### src/rtl/comb_tdm.sv
// comb_tdm: time-multiplexed CIC comb stage, y[n] = x[n] - x[n-M] per channel.
// Each channel owns a ring of CIC_M_MAX past samples. The differential delay M
// (m_eff) is loaded only on clr. Channel state is selected with constant-index
// loops, so a channel count that is not a power of two never indexes past the
// end of an array.
module comb_tdm #(
   parameter int unsigned SAMP_WIDTH = 16,
   parameter int unsigned NUM_CH     = 4,
   parameter int unsigned CIC_M_MAX  = 2,
   parameter int unsigned USE_DSP    = 1,
   localparam int unsigned CH_W      = (NUM_CH > 1) ? $clog2(NUM_CH) : 1,
   localparam int unsigned M_W       = $clog2(CIC_M_MAX + 1)
) (
   input  logic                         clk,
   input  logic                         reset_n,
   input  logic signed [SAMP_WIDTH-1:0] samp_inp_data,
   input  logic        [CH_W-1:0]       samp_inp_ch,
   input  logic                         samp_inp_str,
   input  logic        [M_W-1:0]        cic_m_sel,
   input  logic                         clr,
   output logic signed [SAMP_WIDTH-1:0] samp_out_data,
   output logic        [CH_W-1:0]       samp_out_ch,
   output logic                         samp_out_str,
   output logic                         samp_out_primed,
   output logic                         err_ch
);

   localparam int unsigned PW = (CIC_M_MAX > 1) ? $clog2(CIC_M_MAX) : 1;

   logic signed [SAMP_WIDTH-1:0] ring_q [NUM_CH][CIC_M_MAX];
   logic        [PW-1:0]         wptr_q [NUM_CH];
   logic        [M_W-1:0]        prime_q [NUM_CH];
   logic        [M_W-1:0]        m_eff_q;

   logic                         ch_ok;
   logic                         accept;
   logic        [PW-1:0]         sel_wptr;
   logic        [M_W-1:0]        sel_prime;
   logic        [PW-1:0]         rd_idx;
   logic signed [SAMP_WIDTH-1:0] rd_word;
   logic        [PW-1:0]         wptr_nxt;
   logic        [M_W-1:0]        prime_nxt;
   logic                         primed;
   logic        [M_W-1:0]        m_clamped;
   logic signed [SAMP_WIDTH-1:0] diff;

   assign ch_ok  = 32'(samp_inp_ch) < NUM_CH;
   assign accept = samp_inp_str & ~clr & ch_ok;

   // Pick the addressed channel's pointer and prime count.
   always_comb begin
      sel_wptr  = '0;
      sel_prime = '0;
      for (int unsigned c = 0; c < NUM_CH; c++) begin
         if (32'(samp_inp_ch) == c) begin
            sel_wptr  = wptr_q[c];
            sel_prime = prime_q[c];
         end
      end
   end

   // Read index (wptr - m_eff) mod CIC_M_MAX with an explicit wrap, plus next pointer/prime.
   always_comb begin
      if (32'(sel_wptr) >= 32'(m_eff_q)) begin
         rd_idx = PW'(32'(sel_wptr) - 32'(m_eff_q));
      end else begin
         rd_idx = PW'(32'(sel_wptr) + CIC_M_MAX - 32'(m_eff_q));
      end
      wptr_nxt  = (32'(sel_wptr) == CIC_M_MAX - 1) ? '0 : sel_wptr + PW'(1);
      prime_nxt = (32'(sel_prime) >= CIC_M_MAX) ? sel_prime : sel_prime + M_W'(1);
      primed    = sel_prime >= m_eff_q;
   end

   // Fetch the delayed history word for the addressed channel.
   always_comb begin
      rd_word = '0;
      for (int unsigned c = 0; c < NUM_CH; c++) begin
         for (int unsigned k = 0; k < CIC_M_MAX; k++) begin
            if ((32'(samp_inp_ch) == c) && (32'(rd_idx) == k)) begin
               rd_word = ring_q[c][k];
            end
         end
      end
   end

   // Clamp the requested delay into 1..CIC_M_MAX.
   always_comb begin
      if (cic_m_sel == '0) begin
         m_clamped = M_W'(1);
      end else if (32'(cic_m_sel) > CIC_M_MAX) begin
         m_clamped = M_W'(CIC_M_MAX);
      end else begin
         m_clamped = cic_m_sel;
      end
   end

   // Wrapping subtractor, optionally tagged for DSP mapping.
   if (USE_DSP != 0) begin : g_dsp
      (* use_dsp = "yes" *) logic signed [SAMP_WIDTH-1:0] diff_dsp;
      assign diff_dsp = samp_inp_data - rd_word;
      assign diff     = diff_dsp;
   end else begin : g_fabric
      assign diff = samp_inp_data - rd_word;
   end

   // History, pointers, prime counters, delay and error flag.
   always_ff @(posedge clk or negedge reset_n) begin
      if (!reset_n) begin
         for (int unsigned c = 0; c < NUM_CH; c++) begin
            for (int unsigned k = 0; k < CIC_M_MAX; k++) begin
               ring_q[c][k] <= '0;
            end
            wptr_q[c]  <= '0;
            prime_q[c] <= '0;
         end
         m_eff_q <= M_W'(CIC_M_MAX);
         err_ch  <= 1'b0;
      end else if (clr) begin
         for (int unsigned c = 0; c < NUM_CH; c++) begin
            for (int unsigned k = 0; k < CIC_M_MAX; k++) begin
               ring_q[c][k] <= '0;
            end
            wptr_q[c]  <= '0;
            prime_q[c] <= '0;
         end
         m_eff_q <= m_clamped;
         err_ch  <= 1'b0;
      end else begin
         if (samp_inp_str && !ch_ok) begin
            err_ch <= 1'b1;
         end
         if (accept) begin
            for (int unsigned c = 0; c < NUM_CH; c++) begin
               if (32'(samp_inp_ch) == c) begin
                  for (int unsigned k = 0; k < CIC_M_MAX; k++) begin
                     if (32'(sel_wptr) == k) begin
                        ring_q[c][k] <= samp_inp_data;
                     end
                  end
                  wptr_q[c]  <= wptr_nxt;
                  prime_q[c] <= prime_nxt;
               end
            end
         end
      end
   end

   // Output register; data, tag and primed hold when nothing is accepted.
   always_ff @(posedge clk or negedge reset_n) begin
      if (!reset_n) begin
         samp_out_data   <= '0;
         samp_out_ch     <= '0;
         samp_out_str    <= 1'b0;
         samp_out_primed <= 1'b0;
      end else if (accept) begin
         samp_out_data   <= diff;
         samp_out_ch     <= samp_inp_ch;
         samp_out_str    <= 1'b1;
         samp_out_primed <= primed;
      end else begin
         samp_out_str <= 1'b0;
      end
   end

endmodule

### config.mk
export PLATFORM = asap7
export DESIGN_NAME = comb_tdm
export DESIGN_NICKNAME = d
export VERILOG_FILES = /design/src/rtl/comb_tdm.sv
export SDC_FILE = /design/constraint.sdc
export NUM_CORES = 1
export LEC_CHECK = 0
export ABC_AREA = 1
export ABC_CLOCK_PERIOD_IN_PS = 750
export BUFFER_PORTS_ARGS = -buffer_cell BUFx4_ASAP7_75t_R
export CORE_MARGIN = 2.5
export CORE_UTILIZATION = 45
export CORNER = TC
export DETAILED_ROUTE_END_ITERATION = 16
export GPL_TIMING_DRIVEN = 0
export SLEW_MARGIN = 20
export SYNTH_ARGS = -nofsm -noshare
export SYNTH_HDL_FRONTEND = slang
export SYNTH_SLANG_ARGS = --single-unit
### constraint.sdc
# times in ps, capacitances in fF
create_clock -name clk -period 750 [get_ports clk]
set_input_delay 37.5 -clock clk [delete_from_list [all_inputs] [get_ports clk]]
set_output_delay 37.5 -clock clk [all_outputs]
set_load 0.5 [all_outputs]
==> results.cfg, run 1 <==
[setup_path]
crit_arrival_ps = 667
r2r_cells = 18
worstReg2RegEnd = samp_out_data[14]
rrSetupSlack_ps = 150
crit_required_ps = 816
critPathKind = reg -> reg
timing.rr.start = m_eff_q[0]
path_max_fanout = 10
end_kind = flop
crit_path_start_kind = flop

[placement]
io_buffers = 32
dp.cells = 1535
hpwl_um = 2870
place_congestion = 0.569

[synth]
postSynthAreaPerCell_um2 = 0.128
ys_seq_elements = 162
ys_async_sr_fraction = 1.00
yosys_most_used_dff = DFFASRHQNx1
synth_seq_area_share = 0.398
synth_area_um2 = 154
yosys-top-cells-area = DFFASRHQNx1, NAND2x1, AO21x1, AND3x1, INVx1
synth_top_area_share = 0.398
ys_top_cells_by_count = INVx1, NAND2x1, DFFASRHQNx1
synth_top_cell_by_area = DFFASRHQNx1
yosysMostFrequentCell = INVx1
yosysWarnings = 1
synth_cells = 1205
ys_types = 39

[die]
die_w_um = 23.5
die_y_um = 23.5
initial_utilization = 0.463
die_area_um2 = 552
core_area_um2 = 333
num_rows = 67
io_pins = 45

[grt]
grt_pass1_vias = 9432
grt_pass1_wl_um = 5620
use_m3 = 0.158
gr-usage-m4 = 0.0186
grt_start_max_net_pins = 45
m2_usage = 0.204
track_usage = 0.0809
grt.overflow.total = 0
globalRoute.busiestLayer = M2

[finish]
fillCellCount = 1898
area_growth_pct = 14.5
antenna_cells = 0
final_layout_size_suffix_gt1_frac = 0.167
regArea_um2 = 61.4
final_core_util = 0.530
stdcell_count = 1585
finalNetCount = 1463
multi_input_area_um2 = 77.2

[power_and_ir_drop]
p_sw_w = 0.000299
p_clk_frac = 0.296
finalPower_w = 0.000766
pwr-share-seq = 0.335
ir_drop_uv = 1630
p_per_area_nw_per_um2 = 4340
power_switching_share = 0.390
power_frac_comb = 0.369
power.internal_w = 0.000467
leakagePower_nw = 120

[sta]
finalSetupTns_ps = 0
slew-limit-headroom = 0.299
min_period_ps = 600
skew_ps = 7.53
slew_viol_final = 0
worst_slew_pin_slew_ps = 224
holdWs_ps = 4.53
min_period_over_period = 0.801
fmax_ghz = 1.67
grt_setup_unrepaired = false
setup_viol = 0
finalHoldViolCount = 0

[detailed_routing]
via_per_inst = 6.90
wl_um = 3730
remaining_drc_errors = 0
dr.pass1.iters = 4
wl_per_cell_um = 2.36
drtIter0Drc = 227
ant_nets = 0
route.vias.total = 10900

[clock_network]
cts_resized = 0
clkSlewWorstSetupHoldPaths_ps = 20
numCtsBuffers = 17
cts-htree-levels = 4
cts-root-buf = BUFx4
clkLatencyLatePin_ps = 89
cts.path.max_buffers = 2
cts_tree = built
cts.sinks = 162

[job]
maxCapViolations = 0

[status]
outcome = completed

[worst_hold_path]
hold_path_class = in -> async
-- sequential cells by signal (all words and copies together), names as in the netlist --
name,flops
samp_out_str,1
samp_out_data,16
prime_q,8
ring_q,128
samp_out_primed,1
wptr_q,4
m_eff_q,2
samp_out_ch,2
-- timing repair --
item | 4_1_cts | 5_1_grt
setup buffers | 0 | 0
endpoints found under the hold margin | 74 | 2
hold buffers | 17 | 1
-- critical path, cell delays in order, from the launching register on --
cell         delay [ps]
DFFASRHQNx1          80
INVx1                45
OAI21x1              37
AOI21x1              65
BUFx6f               45
AOI22x1              18
NAND2x1              22
INVx1                19
NAND2x1              14
INVx1                12
FAx1                 37
INVx1                28
NAND3x1              26
AOI21x1              25
AOI21x1              33
NOR2x1               20
NOR3x1               14
OAI21x1              15
NAND2x2              12
-- layer usage --
layer,routed length [um],vias up
M1,-,4090
M2,1570,6195
M3,1780,607
M4,329,44
M5,47,0
M6,0,0
M7,0,-
-- cell usage in the layout (no fill, tap or decap), types with 3 or more instances in the layout --
master and instances:
OAI22x1 3, NAND3x2 5, OR3x1 12, NOR2x2 17, NOR3x1 8, NAND3x1 14, INVx4 3, NOR2x1 59
OAI21x1 44, OA21x2 5, BUFx4 32, INVx1 216, AND2x2 19, AO21x1 157, INVx3 3, TIEHIx1 162
XOR2x1 4, DFFASRHQNx1 162, INVx2 5, INVx6 4, XNOR2x2 4, NAND2x2 30, AOI21x1 42, BUFx10 17
BUFx24 3, AND3x1 122, XOR2x2 7, BUFx6f 9, NAND2x1 178, BUFx2 68, AOI22x1 14
-- power groups by stage --
| stage | clock (W) | combinational, W | sequential (W) |
|---|---|---|---|
| global route | 0.000237 | 0.000298 | 0.000259 |
| CTS | 0.000229 | 0.000283 | 0.000257 |
| detailed placement | 0 | 0.000281 | 0.000262 |
| floorplan | 0 | 0.000225 | 0.000260 |
| global placement | 0 | 0.000277 | 0.000262 |
| finish | 0.000227 | 0.000282 | 0.000257 |
-- logic make-up after synthesis --
family	Yosys count	share of synthesized area
AO/OA/AOI/OAI	273	0.181
XOR/XNOR	17	0.0183
adder cells (fa/ha/maj)	1	0.00132
AND/OR/NAND/NOR	466	0.300
flip-flops	162	0.398
buffers and inverters	284	0.0999
other	2	0.000568
-- cell type report --
| type | count | share of cell area |
|---|---|---|
| Buffer | 61 | 0.0309 |
| Clock buffer | 20 | 0.0222 |
| Timing Repair Buffer | 53 | 0.0336 |
| Inverter | 223 | 0.0563 |
| Tie cell | 163 | 0.0404 |
| Multi-Input combinational cell | 757 | 0.437 |
| Tap cell | 134 | 0.0221 |
| Sequential cell | 162 | 0.348 |
| Clock inverter | 12 | 0.00900 |
-- how the worst max path moves through the flow --
stage | from | endpoint | slack (ps) | cells past startpoint
4_1_cts | m_eff_q[0] | samp_out_data[10] | 147 | 18
6_report | m_eff_q[0] | samp_out_data[14] | 150 | 18
3_3_place_gp | m_eff_q[0] | samp_out_data[10] | 160 | 18
3_5_place_dp | m_eff_q[0] | samp_out_data[10] | 155 | 18
5_1_grt | m_eff_q[0] | samp_out_data[10] | 128 | 18
2_1_floorplan | m_eff_q[0] | samp_out_data[10] | 246 | 18
-- through the flow --
stage	instance area [um^2]	setup slack, ps
floorplan	161	246
global placement	168	160
detailed placement	170	155
CTS	176	147
global route	177	128
finish	177	150
Power figures use the tool's default switching activity.
==> inputs of run 2 (changes only) <==
--- a/config.mk
+++ b/config.mk
@@ -6,13 +6,14 @@
 export NUM_CORES = 1
 export LEC_CHECK = 0
 export ABC_AREA = 1
-export ABC_CLOCK_PERIOD_IN_PS = 750
+export ABC_CLOCK_PERIOD_IN_PS = 530
 export BUFFER_PORTS_ARGS = -buffer_cell BUFx4_ASAP7_75t_R
 export CORE_MARGIN = 2.5
 export CORE_UTILIZATION = 45
 export CORNER = TC
 export DETAILED_ROUTE_END_ITERATION = 16
 export GPL_TIMING_DRIVEN = 0
+export PLACE_DENSITY = 0.66
 export SLEW_MARGIN = 20
 export SYNTH_ARGS = -nofsm -noshare
 export SYNTH_HDL_FRONTEND = slang
==> constraint.sdc (replaced) <==
# times in ps, capacitances in fF
create_clock -name clk -period 530 [get_ports clk]
set_input_delay 26.5 -clock clk [delete_from_list [all_inputs] [get_ports clk]]
set_output_delay 26.5 -clock clk [all_outputs]
set_load 0.5 [all_outputs]
==> run 2 against run 1 <==
Effect of this change: register-to-register slack lost 130 ps; setup slack worse by 130 ps; non-clock buffer count grew 48; first-iteration DRC count down 13%; critical path depth grew 2; cell count rose by 3.0%; sequential power increased by 41%; die area unchanged; critical path type unchanged; critical endpoint unchanged.
==> results.cfg, run 2 (synthesized netlist as in run 1, its figures left out) <==
[sta]
slew-limit-headroom = 0.289
min_period_over_period = 0.966
skew_ps = 6.55
min_period_ps = 512
finalSetupTns_ps = 0
finalHoldViolCount = 0
worst_slew_pin_slew_ps = 227
holdWs_ps = 1.18
setup_viol = 0
slew_viol_final = 0
fmax_ghz = 1.95

[finish]
top_regs = ring_q: 128 flops, samp_out_data: 16 flops, prime_q: 8 flops
most-common-layout-cells = INVx1, NAND2x1, DFFASRHQNx1, TIEHIx1, AO21x1
regArea_um2 = 61.4
antenna_cells = 0
layout_commonest_cell = INVx1
final_layout_size_suffix_gt1_frac = 0.196
fillCellCount = 1783
multi_input_area_um2 = 77.3
finalNetCount = 1511
area_growth_pct = 16.7
regMostFlops = ring_q
largest_register_ffs = 128

[clock_network]
cts.sinks = 162
clkSlewWorstSetupHoldPaths_ps = 19
cts-root-buf = BUFx4
cts-htree-levels = 4
numCtsBuffers = 17
cts_tree = built
cts.path.max_buffers = 2
clkLatencyLatePin_ps = 88

[setup_path]
rrSetupSlack_ps = 18
worstPathCellList = INVx2 -> NAND3x1 -> NAND2x1 -> OAI21x1 -> AOI21x1 -> BUFx3 -> BUFx3 -> NAND2x1 -> NAND2x1 -> NOR2x1 -> NAND2x1 -> XOR2x2 -> NOR2x2 -> NAND2x2 -> INVx2 -> NAND2x1 -> NOR2x1 -> NOR3x1 -> OAI21x1 -> NAND2x2
crit_path_start_kind = flop
slowest_delay_ps = 68
crit_arrival_ps = 579
end_kind = flop
cpMaxStageDelayCell = DFFASRHQNx1
cpMostUsedCell = NAND2x1
path_max_fanout = 8
r2r_cells = 20
worstReg2RegEnd = samp_out_data[14]
timing.rr.start = wptr_q[2]
critPathKind = reg -> reg
cp_num_buf_inv = 4
crit_required_ps = 597
path_delay_family = simple AND/OR/NAND/NOR gates

[grt]
grt.overflow.total = 0
grt_start_max_net_pins = 66
track_usage = 0.0790
grt_pass1_vias = 9611
grt_pass1_wl_um = 5520

[power_and_ir_drop]
leakagePower_nw = 126
p_per_area_nw_per_um2 = 6060
ir_drop_uv = 2240
finalPower_w = 0.00109

[detailed_routing]
remaining_drc_errors = 0
ant_nets = 0
wl_um = 3680
route.vias.total = 11200
wl_per_cell_um = 2.25
via_per_inst = 6.85
wl_m3_um = 1820
wl_m4_um = 365
dr.pass1.iters = 3
drtIter0Drc = 197
m2_length_um = 1430

[status]
outcome = completed

[placement]
io_buffers = 32
place_congestion = 0.564
hpwl_um = 2750

[job]
maxCapViolations = 0

[die]
die_area_um2 = 552
core_area_um2 = 333
io_pins = 45
num_rows = 67
die_w_um = 23.5
initial_utilization = 0.463
die_y_um = 23.5

[worst_hold_path]
min_from = samp_inp_ch[0]
hold_path_class = in -> reg
hold_end = samp_out_ch[0]
holdPathStages = 4
[run 2: changes by cell type in the layout (fill, tap and decap cells not counted), sizes merged]
cell     change
INV          +1
BUF         +49
CKINVDC      -2
[run 2: tightest hold or removal path, cell delays in order]
cell	delay, ps
BUFx2	18
BUFx12f	20
BUFx2	20
AO21x1	20
[run 2: how the worst max path moves through the flow]
| stage | slack (ps) | startpoint | endpoint | cells past startpoint |
|---|---|---|---|---|
| after floorplan | 26 | m_eff_q[0] | samp_out_data[10] | 18 |
| after global placement | -51 | m_eff_q[0] | samp_out_data[10] | 17 |
| after detailed placement | -54 | m_eff_q[0] | samp_out_data[10] | 17 |
| after CTS | 3 | wptr_q[2] | samp_out_data[10] | 19 |
| after global routing | -0.6 | wptr_q[2] | samp_out_data[10] | 20 |
| final | 18 | wptr_q[2] | samp_out_data[14] | 20 |
[run 2: timing repair]
action | 4_1_cts | 5_1_grt
pin swaps | 8 | 8
setup endpoints to repair | 6 | 3
setup buffers | 8 | 30
endpoints found under the hold margin | 123 | 0
cloned | 0 | 1
resized for setup | 1 | 2
hold buffers | 28 | 0
[run 2: stage by stage]
stage / instances / area [um^2] / setup WS [ps] / util
floorplan: 1366 / 161 / 26.0 / -
global placement: 1532 / 168 / -50.7 / 0.505
detailed placement: 1534 / 169 / -54.3 / 0.508
CTS: 1602 / 177 / 2.98 / 0.531
global route: 1633 / 180 / -0.620 / 0.540
finish: 1633 / 180 / 18.0 / 0.540
[run 2: area by class of cell]
cell class / instances / share of cell area
Tap cell: 134 / 0.0217
Buffer: 61 / 0.0303
Timing Repair Buffer: 101 / 0.0535
Tie cell: 163 / 0.0397
Inverter: 223 / 0.0555
Clock buffer: 21 / 0.0226
Clock inverter: 11 / 0.00527
Sequential cell: 162 / 0.342
Multi-Input combinational cell: 757 / 0.430
[run 2: layer usage]
metal  up-vias  GRT usage  part of all wire
M7           -          0                 0
M6           0          0                 0
M5           0     0.0143             0.016
M4          39     0.0148             0.099
M3         669      0.160              0.50
M2        6296      0.193              0.39
M1        4185          -                 -
[run 2: power by group]
| group | internal (W) | switching [W] | total (W) |
|---|---|---|---|
| clock network | 0.000167 | 0.000148 | 0.000314 |
| logic | 0.000165 | 0.000248 | 0.000413 |
| registers | 0.000341 | 0.0000224 | 0.000363 |
==> inputs of run 3 (changes only) <==
--- a/config.mk
+++ b/config.mk
@@ -5,8 +5,7 @@
 export SDC_FILE = /design/constraint.sdc
 export NUM_CORES = 1
 export LEC_CHECK = 0
-export ABC_AREA = 1
-export ABC_CLOCK_PERIOD_IN_PS = 530
+export ABC_CLOCK_PERIOD_IN_PS = 460
 export BUFFER_PORTS_ARGS = -buffer_cell BUFx4_ASAP7_75t_R
 export CORE_MARGIN = 2.5
 export CORE_UTILIZATION = 45
==> constraint.sdc (replaced) <==
# times in ps, capacitances in fF
create_clock -name clk -period 460 [get_ports clk]
set_input_delay 23 -clock clk [delete_from_list [all_inputs] [get_ports clk]]
set_output_delay 23 -clock clk [all_outputs]
set_load 0.5 [all_outputs]
==> run 3 against run 2 <==
Effect of this change: the run now ends with negative setup slack unresolved; fmax increased by 4.1%; synthesized cell count decreased by 21%; first-iteration DRC count rose by 79%; cell count is 15% lower.
==> results.cfg, run 3 <==
[synth]
synth_cells = 955
synth_seq_area_share = 0.441
synth_fa_ha_area_frac = 0.0109
synth_comb_area_leader = compound AO/OA/AOI/OAI gates
yosys.area_share.simple = 0.207
ys_top_cells_by_count = AO21x1, DFFASRHQNx1, NOR2x1
synth_top_area_share = 0.441
ys_types = 51
ys_seq_elements = 162
synth_area_um2 = 139
yosys-top-cells-area = DFFASRHQNx1, AO21x1, NOR2x1, AND2x2, XNOR2x2
synth_top_cell_by_area = DFFASRHQNx1
postSynthAreaPerCell_um2 = 0.146
ys_async_sr_fraction = 1.00
yosys_most_used_dff = DFFASRHQNx1
yosysMostFrequentCell = AO21x1
yosysWarnings = 1
synth_xor_area_frac = 0.0454
synth_compound_gate_area_share = 0.241

[finish]
final_core_util = 0.551
most-common-layout-cells = AO21x1, DFFASRHQNx1, TIEHIx1
finalNetCount = 1267
stdcell_count = 1383
regMostFlops = ring_q
top_regs = ring_q: 128 flops, samp_out_data: 16 flops, prime_q: 8 flops
area_growth_pct = 19.6
largest_register_ffs = 128
antenna_cells = 0
final_layout_size_suffix_gt1_frac = 0.316
layout_commonest_cell = AO21x1

[placement]
dp.cells = 1285
io_buffers = 39
place_congestion = 0.608
hpwl_um = 2720

[setup_path]
path_delay_family = compound AO/OA/AOI/OAI gates
r2r_cells = 14
crit_required_ps = 527
cp_num_cells = 14
path_max_fanout = 8
crit_arrival_ps = 559
end_kind = flop
crit_path_start_kind = flop
rrSetupSlack_ps = -32
worstPathCellList = BUFx6f -> NOR2x1 -> OA211x2 -> AO21x2 -> BUFx3 -> OR3x1 -> BUFx6f -> OR3x1 -> AO21x2 -> XNOR2x1 -> OR4x1 -> OA211x2 -> AO221x1 -> AOI21x1
cp_num_buf_inv = 3
worstReg2RegEnd = samp_out_data[15]
startpoint = m_eff_q[0]
timing.rr.start = m_eff_q[0]
slowest_delay_ps = 59
cpMaxStageDelayCell = DFFASRHQNx1
critPathKind = reg -> reg
crit_path_end = samp_out_data[15]

[power_and_ir_drop]
p_clk_frac = 0.306
ir_drop_uv = 2540
power.internal_w = 0.000777
finalPower_w = 0.00119
p_sw_w = 0.000410
p_per_area_nw_per_um2 = 7130
pwr-share-seq = 0.334
leakagePower_nw = 114
power_frac_comb = 0.360
power_switching_share = 0.346

[grt]
grt.overflow.total = 0
grt_pass1_wl_um = 5600
track_usage = 0.0896
grt_start_max_net_pins = 60
grt_pass1_vias = 9225

[status]
outcome = complete, but fails checks
failed_checks = negative setup slack

[sta]
worst_slack_ps = -31.6
skew_ps = 6.99
worst_slew_pin_slew_ps = 221
holdWs_ps = 3.01
min_period_over_period = 1.07
min_period_ps = 492
fmax_ghz = 2.03
slew_viol_final = 0
finalHoldViolCount = 0
slew-limit-headroom = 0.308
finalSetupTns_ps = -194
grt_setup_unrepaired = true
setup_viol = 10

[clock_network]
cts_tree = built
cts-root-buf = BUFx4
cts.path.max_buffers = 2
cts.sinks = 162
numCtsBuffers = 17
cts-htree-levels = 4
clkLatencyLatePin_ps = 90
clkSlewWorstSetupHoldPaths_ps = 17

[die]
io_pins = 45
num_rows = 64
initial_utilization = 0.460
core_area_um2 = 302
die_w_um = 22.6
die_y_um = 22.6
die_area_um2 = 510

[detailed_routing]
wl_um = 3840
drtIter0Drc = 353
route.vias.total = 10700
remaining_drc_errors = 0
dr.pass1.iters = 4
ant_nets = 0
wl_per_cell_um = 2.77
via_per_inst = 7.71

[worst_hold_path]
hold_path_class = in -> reg

[job]
maxCapViolations = 0
## run 3: changes by cell type after synthesis, sizes merged, moves of 22 or more
| cell | change |
|---|---|
| AND2 | +25 |
| NAND2 | -177 |
| AOI21 | -30 |
| NOR2 | +67 |
| OAI21 | -22 |
| INV | -172 |
| AND3 | -108 |
## run 3: power groups by stage
stage	Clock [W]	Sequential, W	Combinational (W)
CTS	0.000364	0.000397	0.000416
global placement	0	0.000404	0.000385
floorplan	0	0.000400	0.000300
detailed placement	0	0.000404	0.000390
global route	0.000376	0.000399	0.000446
finish	0.000363	0.000397	0.000427
## run 3: worst min-delay path: stages
cell     delay (ps)
BUFx2            13
BUFx4            21
BUFx2            17
NAND2x1          12
OA21x2           19
## run 3: repair_timing
action / CTS / global route
pin swaps: 28 / 25
setup buffers: 27 / 16
setup endpoints to repair: 12 / 11
gates cloned: 1 / 0
hold buffers: 23 / 0
resized for setup: 20 / 1
hold endpoints to repair: 164 / 0
## run 3: cells by family after synthesis
logic type	Yosys count
other	2
flip-flops	162
AO/OA/AOI/OAI	312
AND/OR/NAND/NOR	314
buffers and inverters	115
XOR/XNOR	39
adder cells (fa/ha/maj)	11
## run 3: how the worst min path moves through the flow
stage          slack [ps]                to          from  cells past startpoint
6_report                3        m_eff_q[0]  cic_m_sel[1]                      5
5_1_grt              0.06        m_eff_q[0]  cic_m_sel[1]                      5
4_1_cts                 1        m_eff_q[0]  cic_m_sel[1]                      5
3_5_place_dp           28  samp_out_data[8]       reset_n                      1
3_3_place_gp           56        m_eff_q[1]    m_eff_q[1]                      1
2_1_floorplan          -4        m_eff_q[1]       reset_n                      0
## run 3: area by class of cell
class / instances / area, um^2
repair buffers: 108 / 10.5
multi-input cells: 676 / 70.8
fillers: 1591 / 136
clock buffers: 22 / 4.13
plain buffers: 63 / 5.60
inverters: 51 / 2.29
well taps: 128 / 3.73
tie cells: 163 / 7.13
clock inverters: 10 / 0.889
flip-flops and latches: 162 / 61.4
## run 3: through the flow
| stage | setup slack, ps | cell area [um^2] |
|---|---|---|
| after global routing | -44.7 | 167 |
| after floorplan | -19.6 | 146 |
| after CTS | -33.2 | 165 |
| after detailed placement | -75.1 | 155 |
| final | -31.6 | 167 |
| after global placement | -71.9 | 154 |
## run 3: routing by layer
| metal | up-vias | GRT usage | routed length (um) | part of all wire |
|---|---|---|---|---|
| M7 | - | 0 | 0 | 0 |
| M6 | 0 | 0 | 0 | 0 |
| M5 | 2 | 0.0203 | 96 | 0.025 |
| M4 | 75 | 0.0275 | 508 | 0.13 |
| M3 | 812 | 0.183 | 1900 | 0.50 |
| M2 | 6045 | 0.205 | 1330 | 0.35 |
| M1 | 3730 | - | - | - |
